$ cat src/rtl/wb_unit_pkg.sv
// Shared types and constants for the write-back stage and register scoreboard.
package wb_unit_pkg;

  localparam int unsigned NREG = 16;
  localparam int unsigned DW   = 16;
  localparam int unsigned CNTW = 2;
  localparam int unsigned AW   = $clog2(NREG);

  localparam logic [1:0] RW_NONE = 2'b00;
  localparam logic [1:0] RW_DEST = 2'b01;
  localparam logic [1:0] RW_R0   = 2'b10;
  localparam logic [1:0] RW_BOTH = 2'b11;

  localparam logic [AW-1:0]   R0_IDX  = '0;
  localparam logic [CNTW-1:0] CNT_MAX = '1;

  // Contents of the write-back register
  typedef struct packed {
    logic [1:0]    code;
    logic [AW-1:0] dest;
    logic [DW-1:0] data;
    logic [DW-1:0] r0;
  } wb_t;

  // Register r belongs to the write set of (dest, code); R0 is counted once for code 11 with dest 0
  function automatic logic in_set(input logic [AW-1:0] r, input logic [AW-1:0] dest,
                                  input logic [1:0] code);
    return (code[0] && (dest == r)) || (code[1] && (r == R0_IDX));
  endfunction

endpackage

$ cat src/rtl/wb_unit_if.sv
// Issue, MEM, register-file and operand-lookup signals of the write-back unit.
interface wb_unit_if;
  import wb_unit_pkg::*;

  logic          in_issue_valid;
  logic [AW-1:0] in_issue_dest;
  logic [1:0]    in_issue_regwrite;
  logic          out_issue_full;
  logic          in_mem_valid;
  logic [AW-1:0] in_mem_dest;
  logic [1:0]    in_mem_regwrite;
  logic          in_mem_memtoreg;
  logic [DW-1:0] in_alu_result;
  logic [DW-1:0] in_load_data;
  logic [DW-1:0] in_rem;
  logic [DW-1:0] out_data;
  logic [AW-1:0] out_wr_addr;
  logic [DW-1:0] out_r0;
  logic [1:0]    out_cntrl_regwrite;
  logic [AW-1:0] in_op1_addr;
  logic [AW-1:0] in_op2_addr;
  logic          out_op1_busy;
  logic          out_op2_busy;
  logic          out_op1_fwd;
  logic          out_op2_fwd;
  logic [DW-1:0] out_fwd_data1;
  logic [DW-1:0] out_fwd_data2;
  logic          out_sb_err;

  modport master (
    output in_issue_valid, in_issue_dest, in_issue_regwrite,
    output in_mem_valid, in_mem_dest, in_mem_regwrite, in_mem_memtoreg,
    output in_alu_result, in_load_data, in_rem, in_op1_addr, in_op2_addr,
    input  out_issue_full, out_data, out_wr_addr, out_r0, out_cntrl_regwrite,
    input  out_op1_busy, out_op2_busy, out_op1_fwd, out_op2_fwd,
    input  out_fwd_data1, out_fwd_data2, out_sb_err
  );

  modport slave (
    input  in_issue_valid, in_issue_dest, in_issue_regwrite,
    input  in_mem_valid, in_mem_dest, in_mem_regwrite, in_mem_memtoreg,
    input  in_alu_result, in_load_data, in_rem, in_op1_addr, in_op2_addr,
    output out_issue_full, out_data, out_wr_addr, out_r0, out_cntrl_regwrite,
    output out_op1_busy, out_op2_busy, out_op1_fwd, out_op2_fwd,
    output out_fwd_data1, out_fwd_data2, out_sb_err
  );

endinterface

$ cat src/rtl/wb_unit_sb_counter.sv
// One pending-write counter: saturates at both ends and flags the attempt.
module sb_counter
  import wb_unit_pkg::*;
(
  input  logic            clk,
  input  logic            rst,
  input  logic            inc,
  input  logic            dec,
  output logic [CNTW-1:0] cnt,
  output logic            err_c
);

  // Flag an increment at max or a decrement at zero
  always_comb begin
    err_c = 1'b0;
    if (inc && !dec && (cnt == CNT_MAX)) err_c = 1'b1;
    if (dec && !inc && (cnt == '0))      err_c = 1'b1;
  end

  // Counter update; inc and dec together cancel
  always_ff @(posedge clk) begin
    if (rst) begin
      cnt <= '0;
    end else if (inc && !dec && (cnt != CNT_MAX)) begin
      cnt <= cnt + CNTW'(1);
    end else if (dec && !inc && (cnt != '0)) begin
      cnt <= cnt - CNTW'(1);
    end
  end

endmodule

$ cat src/rtl/wb_unit.sv
// Write-back register, register-file write port and per-register pending-write scoreboard.
module wb_unit
  import wb_unit_pkg::*;
(
  input  logic     CLOCK,
  input  logic     in_rst,
  wb_unit_if.slave bus
);

  wb_t             wb;
  logic            sb_err;
  logic            full;
  logic [NREG-1:0] iss;
  logic [NREG-1:0] sat;
  logic [NREG-1:0] inc;
  logic [NREG-1:0] dec;
  logic [NREG-1:0] err;
  logic [CNTW-1:0] cnt [NREG];

  // Issue and retire write sets, and which counters are already full
  always_comb begin
    iss = '0;
    dec = '0;
    sat = '0;
    for (int unsigned i = 0; i < NREG; i++) begin
      iss[i] = bus.in_issue_valid && in_set(AW'(i), bus.in_issue_dest, bus.in_issue_regwrite);
      dec[i] = in_set(AW'(i), wb.dest, wb.code);
      sat[i] = (cnt[i] == CNT_MAX);
    end
  end

  // A retiring register frees its slot in the same cycle, so it never blocks issue
  assign full = |(iss & sat & ~dec);
  assign inc  = full ? '0 : iss;

  for (genvar g = 0; g < int'(NREG); g++) begin : g_cnt
    sb_counter u_cnt (
      .clk   (CLOCK),
      .rst   (in_rst),
      .inc   (inc[g]),
      .dec   (dec[g]),
      .cnt   (cnt[g]),
      .err_c (err[g])
    );
  end

  // WB register: capture a writing MEM result, otherwise drop the write and hold data
  always_ff @(posedge CLOCK) begin
    if (in_rst) begin
      wb <= '0;
    end else if (bus.in_mem_valid && (bus.in_mem_regwrite != RW_NONE)) begin
      wb <= '{code: bus.in_mem_regwrite,
              dest: bus.in_mem_dest,
              data: bus.in_mem_memtoreg ? bus.in_load_data : bus.in_alu_result,
              r0:   bus.in_rem};
    end else begin
      wb.code <= RW_NONE;
    end
  end

  // Sticky scoreboard error
  always_ff @(posedge CLOCK) begin
    if (in_rst) begin
      sb_err <= 1'b0;
    end else if (|err) begin
      sb_err <= 1'b1;
    end
  end

  // Operand lookup: busy when pending, forward when the only pending write is in WB now
  always_comb begin
    bus.out_op1_busy  = (cnt[bus.in_op1_addr] != '0);
    bus.out_op2_busy  = (cnt[bus.in_op2_addr] != '0);
    bus.out_op1_fwd   = (cnt[bus.in_op1_addr] == CNTW'(1)) && in_set(bus.in_op1_addr, wb.dest, wb.code);
    bus.out_op2_fwd   = (cnt[bus.in_op2_addr] == CNTW'(1)) && in_set(bus.in_op2_addr, wb.dest, wb.code);
    bus.out_fwd_data1 = ((bus.in_op1_addr == R0_IDX) && wb.code[1]) ? wb.r0 : wb.data;
    bus.out_fwd_data2 = ((bus.in_op2_addr == R0_IDX) && wb.code[1]) ? wb.r0 : wb.data;
  end

  assign bus.out_issue_full     = full;
  assign bus.out_data           = wb.data;
  assign bus.out_wr_addr        = wb.dest;
  assign bus.out_r0             = wb.r0;
  assign bus.out_cntrl_regwrite = wb.code;
  assign bus.out_sb_err         = sb_err;

endmodule

$ cat src/flat_wrapper.sv
// flat-port wrapper written by rule: the top's interface ports become plain ports
module wb_unit_flat import wb_unit_pkg::*;
  (CLOCK, in_rst, bus_in_issue_valid, bus_in_issue_dest, bus_in_issue_regwrite, bus_in_mem_valid, bus_in_mem_dest, bus_in_mem_regwrite, bus_in_mem_memtoreg, bus_in_alu_result, bus_in_load_data, bus_in_rem, bus_in_op1_addr, bus_in_op2_addr, bus_out_issue_full, bus_out_data, bus_out_wr_addr, bus_out_r0, bus_out_cntrl_regwrite, bus_out_op1_busy, bus_out_op2_busy, bus_out_op1_fwd, bus_out_op2_fwd, bus_out_fwd_data1, bus_out_fwd_data2, bus_out_sb_err);
  wb_unit_if bus_i ();
  input  logic CLOCK;
  input  logic in_rst;
  input wire logic [$bits(bus_i.in_issue_valid)-1:0] bus_in_issue_valid;
  input wire logic [$bits(bus_i.in_issue_dest)-1:0] bus_in_issue_dest;
  input wire logic [$bits(bus_i.in_issue_regwrite)-1:0] bus_in_issue_regwrite;
  input wire logic [$bits(bus_i.in_mem_valid)-1:0] bus_in_mem_valid;
  input wire logic [$bits(bus_i.in_mem_dest)-1:0] bus_in_mem_dest;
  input wire logic [$bits(bus_i.in_mem_regwrite)-1:0] bus_in_mem_regwrite;
  input wire logic [$bits(bus_i.in_mem_memtoreg)-1:0] bus_in_mem_memtoreg;
  input wire logic [$bits(bus_i.in_alu_result)-1:0] bus_in_alu_result;
  input wire logic [$bits(bus_i.in_load_data)-1:0] bus_in_load_data;
  input wire logic [$bits(bus_i.in_rem)-1:0] bus_in_rem;
  input wire logic [$bits(bus_i.in_op1_addr)-1:0] bus_in_op1_addr;
  input wire logic [$bits(bus_i.in_op2_addr)-1:0] bus_in_op2_addr;
  output wire logic [$bits(bus_i.out_issue_full)-1:0] bus_out_issue_full;
  output wire logic [$bits(bus_i.out_data)-1:0] bus_out_data;
  output wire logic [$bits(bus_i.out_wr_addr)-1:0] bus_out_wr_addr;
  output wire logic [$bits(bus_i.out_r0)-1:0] bus_out_r0;
  output wire logic [$bits(bus_i.out_cntrl_regwrite)-1:0] bus_out_cntrl_regwrite;
  output wire logic [$bits(bus_i.out_op1_busy)-1:0] bus_out_op1_busy;
  output wire logic [$bits(bus_i.out_op2_busy)-1:0] bus_out_op2_busy;
  output wire logic [$bits(bus_i.out_op1_fwd)-1:0] bus_out_op1_fwd;
  output wire logic [$bits(bus_i.out_op2_fwd)-1:0] bus_out_op2_fwd;
  output wire logic [$bits(bus_i.out_fwd_data1)-1:0] bus_out_fwd_data1;
  output wire logic [$bits(bus_i.out_fwd_data2)-1:0] bus_out_fwd_data2;
  output wire logic [$bits(bus_i.out_sb_err)-1:0] bus_out_sb_err;
  assign bus_i.in_issue_valid = bus_in_issue_valid;
  assign bus_i.in_issue_dest = bus_in_issue_dest;
  assign bus_i.in_issue_regwrite = bus_in_issue_regwrite;
  assign bus_i.in_mem_valid = bus_in_mem_valid;
  assign bus_i.in_mem_dest = bus_in_mem_dest;
  assign bus_i.in_mem_regwrite = bus_in_mem_regwrite;
  assign bus_i.in_mem_memtoreg = bus_in_mem_memtoreg;
  assign bus_i.in_alu_result = bus_in_alu_result;
  assign bus_i.in_load_data = bus_in_load_data;
  assign bus_i.in_rem = bus_in_rem;
  assign bus_i.in_op1_addr = bus_in_op1_addr;
  assign bus_i.in_op2_addr = bus_in_op2_addr;
  assign bus_out_issue_full = bus_i.out_issue_full;
  assign bus_out_data = bus_i.out_data;
  assign bus_out_wr_addr = bus_i.out_wr_addr;
  assign bus_out_r0 = bus_i.out_r0;
  assign bus_out_cntrl_regwrite = bus_i.out_cntrl_regwrite;
  assign bus_out_op1_busy = bus_i.out_op1_busy;
  assign bus_out_op2_busy = bus_i.out_op2_busy;
  assign bus_out_op1_fwd = bus_i.out_op1_fwd;
  assign bus_out_op2_fwd = bus_i.out_op2_fwd;
  assign bus_out_fwd_data1 = bus_i.out_fwd_data1;
  assign bus_out_fwd_data2 = bus_i.out_fwd_data2;
  assign bus_out_sb_err = bus_i.out_sb_err;
  wb_unit u_core (.CLOCK(CLOCK), .in_rst(in_rst), .bus(bus_i));
endmodule
$ cat config.mk
export PLATFORM = asap7
export DESIGN_NAME = wb_unit_flat
export DESIGN_NICKNAME = d
export VERILOG_FILES = /design/src/rtl/wb_unit_pkg.sv /design/src/rtl/wb_unit_if.sv /design/src/rtl/wb_unit_sb_counter.sv /design/src/rtl/wb_unit.sv /design/src/flat_wrapper.sv
export SDC_FILE = /design/constraint.sdc
export NUM_CORES = 1
export LEC_CHECK = 0
export ABC_AREA = 1
export BUFFER_PORTS_ARGS = -buffer_cell BUFx3_ASAP7_75t_R
export CORE_MARGIN = 1
export CORE_UTILIZATION = 35
export CORNER = TC
export DETAILED_ROUTE_END_ITERATION = 8
export HOLD_SLACK_MARGIN = 15.0
export SLEW_MARGIN = 40
export SYNTH_ARGS = -nofsm -noshare
export SYNTH_HDL_FRONTEND = slang
export SYNTH_SLANG_ARGS = --single-unit
$ cat constraint.sdc
# times in ps, capacitances in fF
create_clock -name CLOCK -period 470 [get_ports CLOCK]
set_input_delay 23.5 -clock CLOCK [delete_from_list [all_inputs] [get_ports CLOCK]]
set_output_delay 23.5 -clock CLOCK [all_outputs]
set_load 2 [all_outputs]
Word-level counts from Yosys, hierarchy flattened --
Index checks and enable logic that the tools add are counted.
Cells by class: bitwise operators 6, reduce and logical (&&, ||, !) cells 245, $add $sub $neg 32, muxes and demuxes 74, $lt $le $gt $ge 2, equality and inequality tests 66
Operator list (count):
- logical AND 1 bit | 151
- 2-to-1 mux 2 bit | 36
- nonzero test 2 bit | 35
- equality test 4 bit, second input constant | 16
- 2-to-1 mux 16 bit | 4
- adder 2 x 1 -> 2 bit, second input constant | 16
- bitwise AND 16 bit | 2
- equality test 2 bit, second input constant | 16
- equality test 4 x 3 -> 1 bit, second input constant | 8
- zero test 1 bit | 32
- zero test 2 bit | 16
- 2-to-1 mux 1 bit | 32
- inequality test 2 bit, second input constant | 16
- OR reduction 16 bit | 2
- subtractor 2 x 1 -> 2 bit, second input constant | 16
- binary-select mux 2 bit (select 4 bit) | 2
- equality test 4 x 2 -> 1 bit, second input constant | 4
- zero test 4 bit | 4
- inverter 16 bit | 1
- >= comparator 5 bit, second input constant | 2
- inverter 4 -> 5 bit | 2
- equality test 4 x 1 -> 1 bit, second input constant | 2
- equality test 4 bit | 2
- equality test 2 x 1 -> 1 bit, second input constant | 2
- 3 further kinds | 6
Storage, ports and cells: bits in registers 71, input bits 73, logic and storage cells 446

Longest topological paths before layout --
word-level depth 13, gate-level depth with buffers 18

Modules after synthesis --
From an unflattened synthesis, not the netlist that was laid out.
Second synthesis, totals: cell total of the unflattened synthesis 1016, area, all modules 106.084 um2
By module, submodules not included:
- wb_unit | area each 64.794 um2, cells an instance 616, instances 1, sequential area each 11.372 um2
- sb_counter | area each 2.581 um2, cells an instance 25, instances 16, sequential area each 0.583 um2

Least setup slack after synthesis --
Ideal clock, no wire load.
path type reg2reg, from reg u_core.wb, in the netlist u_core.bus.out_wr_addr[1], to reg u_core.g_cnt[11].u_cnt.cnt[0], clock period less this slack 361.2 ps, slack 108.8 ps, library setup time 19.4 ps, path buffers 2, arrival 341.8 ps, stages on the path, launching flop included 15, cells stage by stage DFFHQNx1 -> BUFx12f -> INVx5 -> NOR3x2 -> NAND2x2 -> AND3x1 -> NOR2x1 -> NAND2x2 -> NOR3x2 -> BUFx6f -> AOI21x1 -> AOI22x1 -> NAND2x1 -> AND2x2 -> OA21x2
Between the ends: cells in the longest elaborated chain, start to end 11, elaborated cells on any way between the ends 45
RTL lines:
- from (decl) | RTL line wb_unit.sv:10 | wb_t wb;
- from (signal assigned) | RTL line wb_unit.sv:52 | wb <= '{code: bus.in_mem_regwrite,
- zero test 4 bit | RTL line wb_unit_pkg.sv:28 | return (code[0] && (dest == r)) || (code[1] && (r == R0_IDX));
- logical AND 1 bit | RTL line wb_unit_pkg.sv:28
- logical OR 1 bit | RTL line wb_unit_pkg.sv:28
- inverter 16 bit | RTL line wb_unit.sv:33 | assign full = |(iss & sat & ~dec);
- bitwise AND 16 bit | RTL line wb_unit.sv:33
- OR reduction 16 bit | RTL line wb_unit.sv:33
- 2-to-1 mux 16 bit | RTL line wb_unit.sv:34 | assign inc = full ? '0 : iss;
- zero test 1 bit | RTL line wb_unit_sb_counter.sv:26 | end else if (dec && !inc && (cnt != '0)) begin
- logical AND 1 bit (2 in series) | RTL line wb_unit_sb_counter.sv:26
- nonzero test 2 bit (no source line)
- to (signal assigned) | RTL line wb_unit_sb_counter.sv:25 | cnt <= cnt + CNTW'(1);
- to (signal assigned) | RTL line wb_unit_sb_counter.sv:27 | cnt <= cnt - CNTW'(1);
- to (decl) | RTL line wb_unit_sb_counter.sv:9 | output logic [CNTW-1:0] cnt,
Several ways; a longest one is shown, not always the timed one. A chain may end at the register's enable or synchronous reset.

Worst setup path in the final report --
from reg u_core.wb, in the netlist u_core.bus.out_cntrl_regwrite[0], to out bus_out_issue_full
Between the ends: cells in the longest elaborated chain, start to end 5, elaborated cells on any way between the ends 20
RTL lines:
- logical AND 1 bit | RTL line wb_unit_pkg.sv:28
- logical OR 1 bit | RTL line wb_unit_pkg.sv:28
- inverter 16 bit * | RTL line wb_unit.sv:33
- bitwise AND 16 bit * | RTL line wb_unit.sv:33
- OR reduction 16 bit * | RTL line wb_unit.sv:33
- to (decl) | RTL line flat_wrapper.sv:19 | output wire logic [$bits(bus_i.out_issue_full)-1:0] bus_out_issue_full;
Every way passes the cells marked *; elsewhere a longest branch is shown, timed or not.

==> results.md <==
- GRT Total Usage: 8.45%
- Final cell area excluding filler cells: 107 um2
- Synth unique cells: 33
- Storage element area: 20.7 um2
- Reg power frac: about two fifths
- Main combinational cell family by area after synthesis: simple AND/OR/NAND/NOR gates
- Maximum cell stage delay along the critical path: slightly above 90 ps
- LEAKAGE: 101 nW
- Ratio of cells with drive above 1 in the final layout: 40.6%
- Crit-path max FO: 12
- Worst path most repeated cell: NOR2x1_ASAP7_75t_R
- Footprint of the multi-input gates: 57.5 um2
- Post-synthesis to final-layout area growth: 21.8%
- Aggregate routed wire length: approximately 2200 um
- Clock share of power: 28.2%
- Xor and xnor fraction of the mapped netlist area: 1.46%
- FMAX: ~2300 MHz
- Deepest level of the CTS H-tree: 3
- Kind of critical path: flip-flop to primary output
- Detailed-placement wirelength estimate: 1790 um
- Total power divided by cell area: 4440 mW/mm2
- Share of total power in combinational logic: 30.3%
- DRC: 0
- Number of cells on the worst hold path: 5
- Starting DRT DRC Count: 107
- Sequential share of the synthesized area: 23.6%
- Pin slew with the least headroom to its limit: 146 ps
- Total number of vias: 7059
- Number of buffers inserted by port buffering: 148
- First-pass GRT wire length: 3440 um
- IR Drop Worst-Case VDD: 1.49 mV
- Detailed Routing Iterations Pass 1: 4
- Routability cong.: 0.576
- Slew Limit Headroom: a little over half
- Synthesis warning total: 1
- Share of synthesized cell area in and, or, nand and nor gates: 32.6%
- Hold-fix buffers at CTS: 45
- Worst reg2reg path depth: 15
- Adder-cell share of the synthesized area: 0%
- Total die area: 318 um2
- Register bit count reported by yosys: 71
- Pins Over Slew Limit: 0
- Sw Pwr: 0.151 mW
- Resize count post-CTS: 0
- Number of primary I/O pins: ~150
- Total clock buffers created by CTS: 9
- Sink Count: ~70
- Switch share: 31.9%
- Complex-gate fraction of the synthesized area: 31.6%
- Vertical die dimension: 17.8 um
- Clock Latency Late Sink: 65 ps
- Setup Buffers After CTS: 0
- Synthesized area divided by synthesized cell count: 0.111 um2
- Number of diodes added for antenna fixing: 0
- Average via count per standard cell: 6.51
- Master of the slowest instance on the critical path: DFFHQNx1_ASAP7_75t_R
- Net Count, Synth: 862
- Initial core utilization: between 30% and 40%
- Antenna violation net count after detailed routing: 0
- CTS tree: done
- Largest net degree at the start of global routing: between 40 and 50
- Cell-internal power: ~0.32 mW
- Status: completed
- Number of rows in the core area: 58
- Average routed wire per standard cell: approximately 2 um
- Clock-pin slew on the worst setup and hold paths: 27 ps
- Congestion Overflow GR: 0
- # nets final: 1037
- Netlist area before placement: 87.7 um2
- CP arrival: 418 ps
- Core area: 247 um2
- Die X-Extent: 17.8 um
- Post-Syn Instances: ~790
- Setup violation total in the final timing report: 0
- Setup Total Neg Slack: 0 ps
- Setup repair after global routing missed its margin: no
- CTS root buf: BUFx4_ASAP7_75t_R
- Instance area at placement: 101 um2
- Required time of the critical path: 447 ps
- Via count of the first global-routing pass: 6619
- Max Cap Viol: 0
- Fillers: about 1300
- Sort of element at the start of the critical path: flip-flop
- Tightest Hold Check Type: primary input to flip-flop
- Ordered list of cells on the worst path: NOR2x2, NAND2x1, NOR2x1, NOR2x1, NOR2x1, NAND3x1, NOR3x2, BUFx6f, INVx2, BUFx3
- Clock Path Buffers: 2
- Final worst clock skew: 4.65 ps
- Final Hold Slack: 19.0 ps
- Share of the clock period used by the worst path after layout: between 90% and 100%
- Element type at the critical path end: primary output
- Number of hold-slack violations in the final timing report: 0
- Min Tclk post-route: ~440 ps
[through the flow]
stage,util (%),power (mW),worst slack [ps],instances
floorplan,-,0.297,109,789
global placement,41.0,0.342,45.9,1022
detailed placement,41.0,0.342,45.4,1022
CTS,43.1,0.477,26.3,1083
global route,43.2,0.489,7.91,1085
finish,43.2,0.474,28.7,1085
[path summary, 6_finish.rpt]
check                                               to                                   startpoint  slack (ps)
min reg2reg  u_core.g_cnt[7].u_cnt.cnt[1]$_SDFFE_PP0P_    u_core.g_cnt[7].u_cnt.cnt[1]$_SDFFE_PP0P_          70
max reg2reg         u_core.bus.out_sb_err$_SDFFE_PP0P_  u_core.bus.out_cntrl_regwrite[0]$_SDFF_PP0_          46
min               u_core.bus.out_data[11]$_SDFFE_PP0P_                         bus_in_load_data[11]          19
max                                 bus_out_issue_full  u_core.bus.out_cntrl_regwrite[0]$_SDFF_PP0_          29
[synth_stat cells]
| cell type | number | area share (%) |
|---|---|---|
| AO21x1_ASAP7_75t_R | 113 | 11 |
| INVx1_ASAP7_75t_R | 111 | 5.5 |
| NAND2x1_ASAP7_75t_R | 75 | 7.5 |
| NOR2x1_ASAP7_75t_R | 75 | 7.5 |
| DFFHQNx1_ASAP7_75t_R | 71 | 24 |
| AND2x2_ASAP7_75t_R | 56 | 5.6 |
| AOI21x1_ASAP7_75t_R | 52 | 6.9 |
| OA211x2_ASAP7_75t_R | 46 | 6.1 |
| BUFx2_ASAP7_75t_R | 32 | 2.7 |
| OA21x2_ASAP7_75t_R | 27 | 3.1 |
| NAND3x1_ASAP7_75t_R | 19 | 3.5 |
| AND3x1_ASAP7_75t_R | 12 | 1.2 |
| OR2x2_ASAP7_75t_R | 11 | 1.1 |
| NOR3x1_ASAP7_75t_R | 10 | 1.8 |
| OAI21x1_ASAP7_75t_R | 10 | 1.3 |
| NAND2x2_ASAP7_75t_R | 9 | 1.5 |
| AOI211x1_ASAP7_75t_R | 8 | 1.6 |
| XOR2x2_ASAP7_75t_R | 8 | 1.5 |
| AOI22x1_ASAP7_75t_R | 7 | 1.2 |
| OR3x1_ASAP7_75t_R | 7 | 0.70 |
| BUFx6f_ASAP7_75t_R | 5 | 0.83 |
| NOR2x2_ASAP7_75t_R | 5 | 0.83 |
| BUFx12f_ASAP7_75t_R | 3 | 0.90 |
| INVx2_ASAP7_75t_R | 3 | 0.20 |
| AND4x1_ASAP7_75t_R | 2 | 0.23 |
| AND5x1_ASAP7_75t_R | 2 | 0.27 |
| INVx5_ASAP7_75t_R | 2 | 0.23 |
| NOR3x2_ASAP7_75t_R | 2 | 0.67 |
| OR4x1_ASAP7_75t_R | 2 | 0.23 |
| BUFx3_ASAP7_75t_R | 1 | 0.10 |
| INVx3_ASAP7_75t_R | 1 | 0.083 |
| INVx4_ASAP7_75t_R | 1 | 0.10 |
| INVx6_ASAP7_75t_R | 1 | 0.13 |
[worst max-delay path: cells and delay by family, from the launching register on]
| kind | cells | cell delay (ps) |
|---|---|---|
| flops | 1 | 92 |
| buf+inv | 3 | 76 |
| simple gates | 7 | 181 |
[cell type report]
class	count	area share, %
Clock buffer	12	1.35
Timing Repair Buffer	205	16.5
Multi-Input combinational cell	558	53.9
Tap cell	116	3.17
Clock inverter	4	0.574
Sequential cell	71	19.4
Inverter	119	5.16
[state kept, by name, indices dropped and copies added (netlist names)]
register                       count
u_core.bus.out_cntrl_regwrite      2
u_core.bus.out_sb_err              1
u_core.bus.out_r0                 16
u_core.bus.out_data               16
u_core.bus.out_wr_addr             4
u_core.g_cnt.u_cnt.cnt            32
[cell usage in the layout, fill, tap and decap left out, types with 3 or more instances in the layout]
cell                  Yosys  routed
BUFx3_ASAP7_75t_R         1     154
AO21x1_ASAP7_75t_R      113     113
INVx1_ASAP7_75t_R       111     111
NAND2x1_ASAP7_75t_R      75      75
NOR2x1_ASAP7_75t_R       75      75
DFFHQNx1_ASAP7_75t_R     71      71
AND2x2_ASAP7_75t_R       56      56
AOI21x1_ASAP7_75t_R      52      52
OA211x2_ASAP7_75t_R      46      46
BUFx2_ASAP7_75t_R        32      45
OA21x2_ASAP7_75t_R       27      27
NAND3x1_ASAP7_75t_R      19      19
AND3x1_ASAP7_75t_R       12      12
OR2x2_ASAP7_75t_R        11      11
NOR3x1_ASAP7_75t_R       10      10
OAI21x1_ASAP7_75t_R      10      10
NAND2x2_ASAP7_75t_R       9       9
BUFx4_ASAP7_75t_R         0       9
XOR2x2_ASAP7_75t_R        8       8
AOI211x1_ASAP7_75t_R      8       8
OR3x1_ASAP7_75t_R         7       7
AOI22x1_ASAP7_75t_R       7       7
NOR2x2_ASAP7_75t_R        5       5
BUFx6f_ASAP7_75t_R        5       4
INVx5_ASAP7_75t_R         2       3
INVx2_ASAP7_75t_R         3       3
BUFx4f_ASAP7_75t_R        0       3
[cell families after synthesis]
logic type / Yosys count
AND/OR/NAND/NOR: 287
AO/OA/AOI/OAI: 263
buffers and inverters: 160
flip-flops: 71
XOR/XNOR: 8
[power by group through the flow]
stage	Combinational, mW	Sequential [mW]	Clock [mW]
2_1_floorplan	0.0958	0.201	0
3_3_place_gp	0.138	0.204	0
3_5_place_dp	0.138	0.204	0
4_1_cts	0.144	0.197	0.136
5_1_grt	0.151	0.197	0.141
6_report	0.144	0.197	0.134
[per-layer routing]
metal | vias up | GRT usage [%] | wire length [um]
M5 | 0 | 2.56 | 115
M4 | 124 | 1.92 | 133
M6 | 0 | 0 | 0
M7 | - | 0 | 0
M1 | 2946 | - | -
M2 | 3676 | 20.0 | 928
M3 | 313 | 16.7 | 1040
Power figures use the tool's default switching activity.
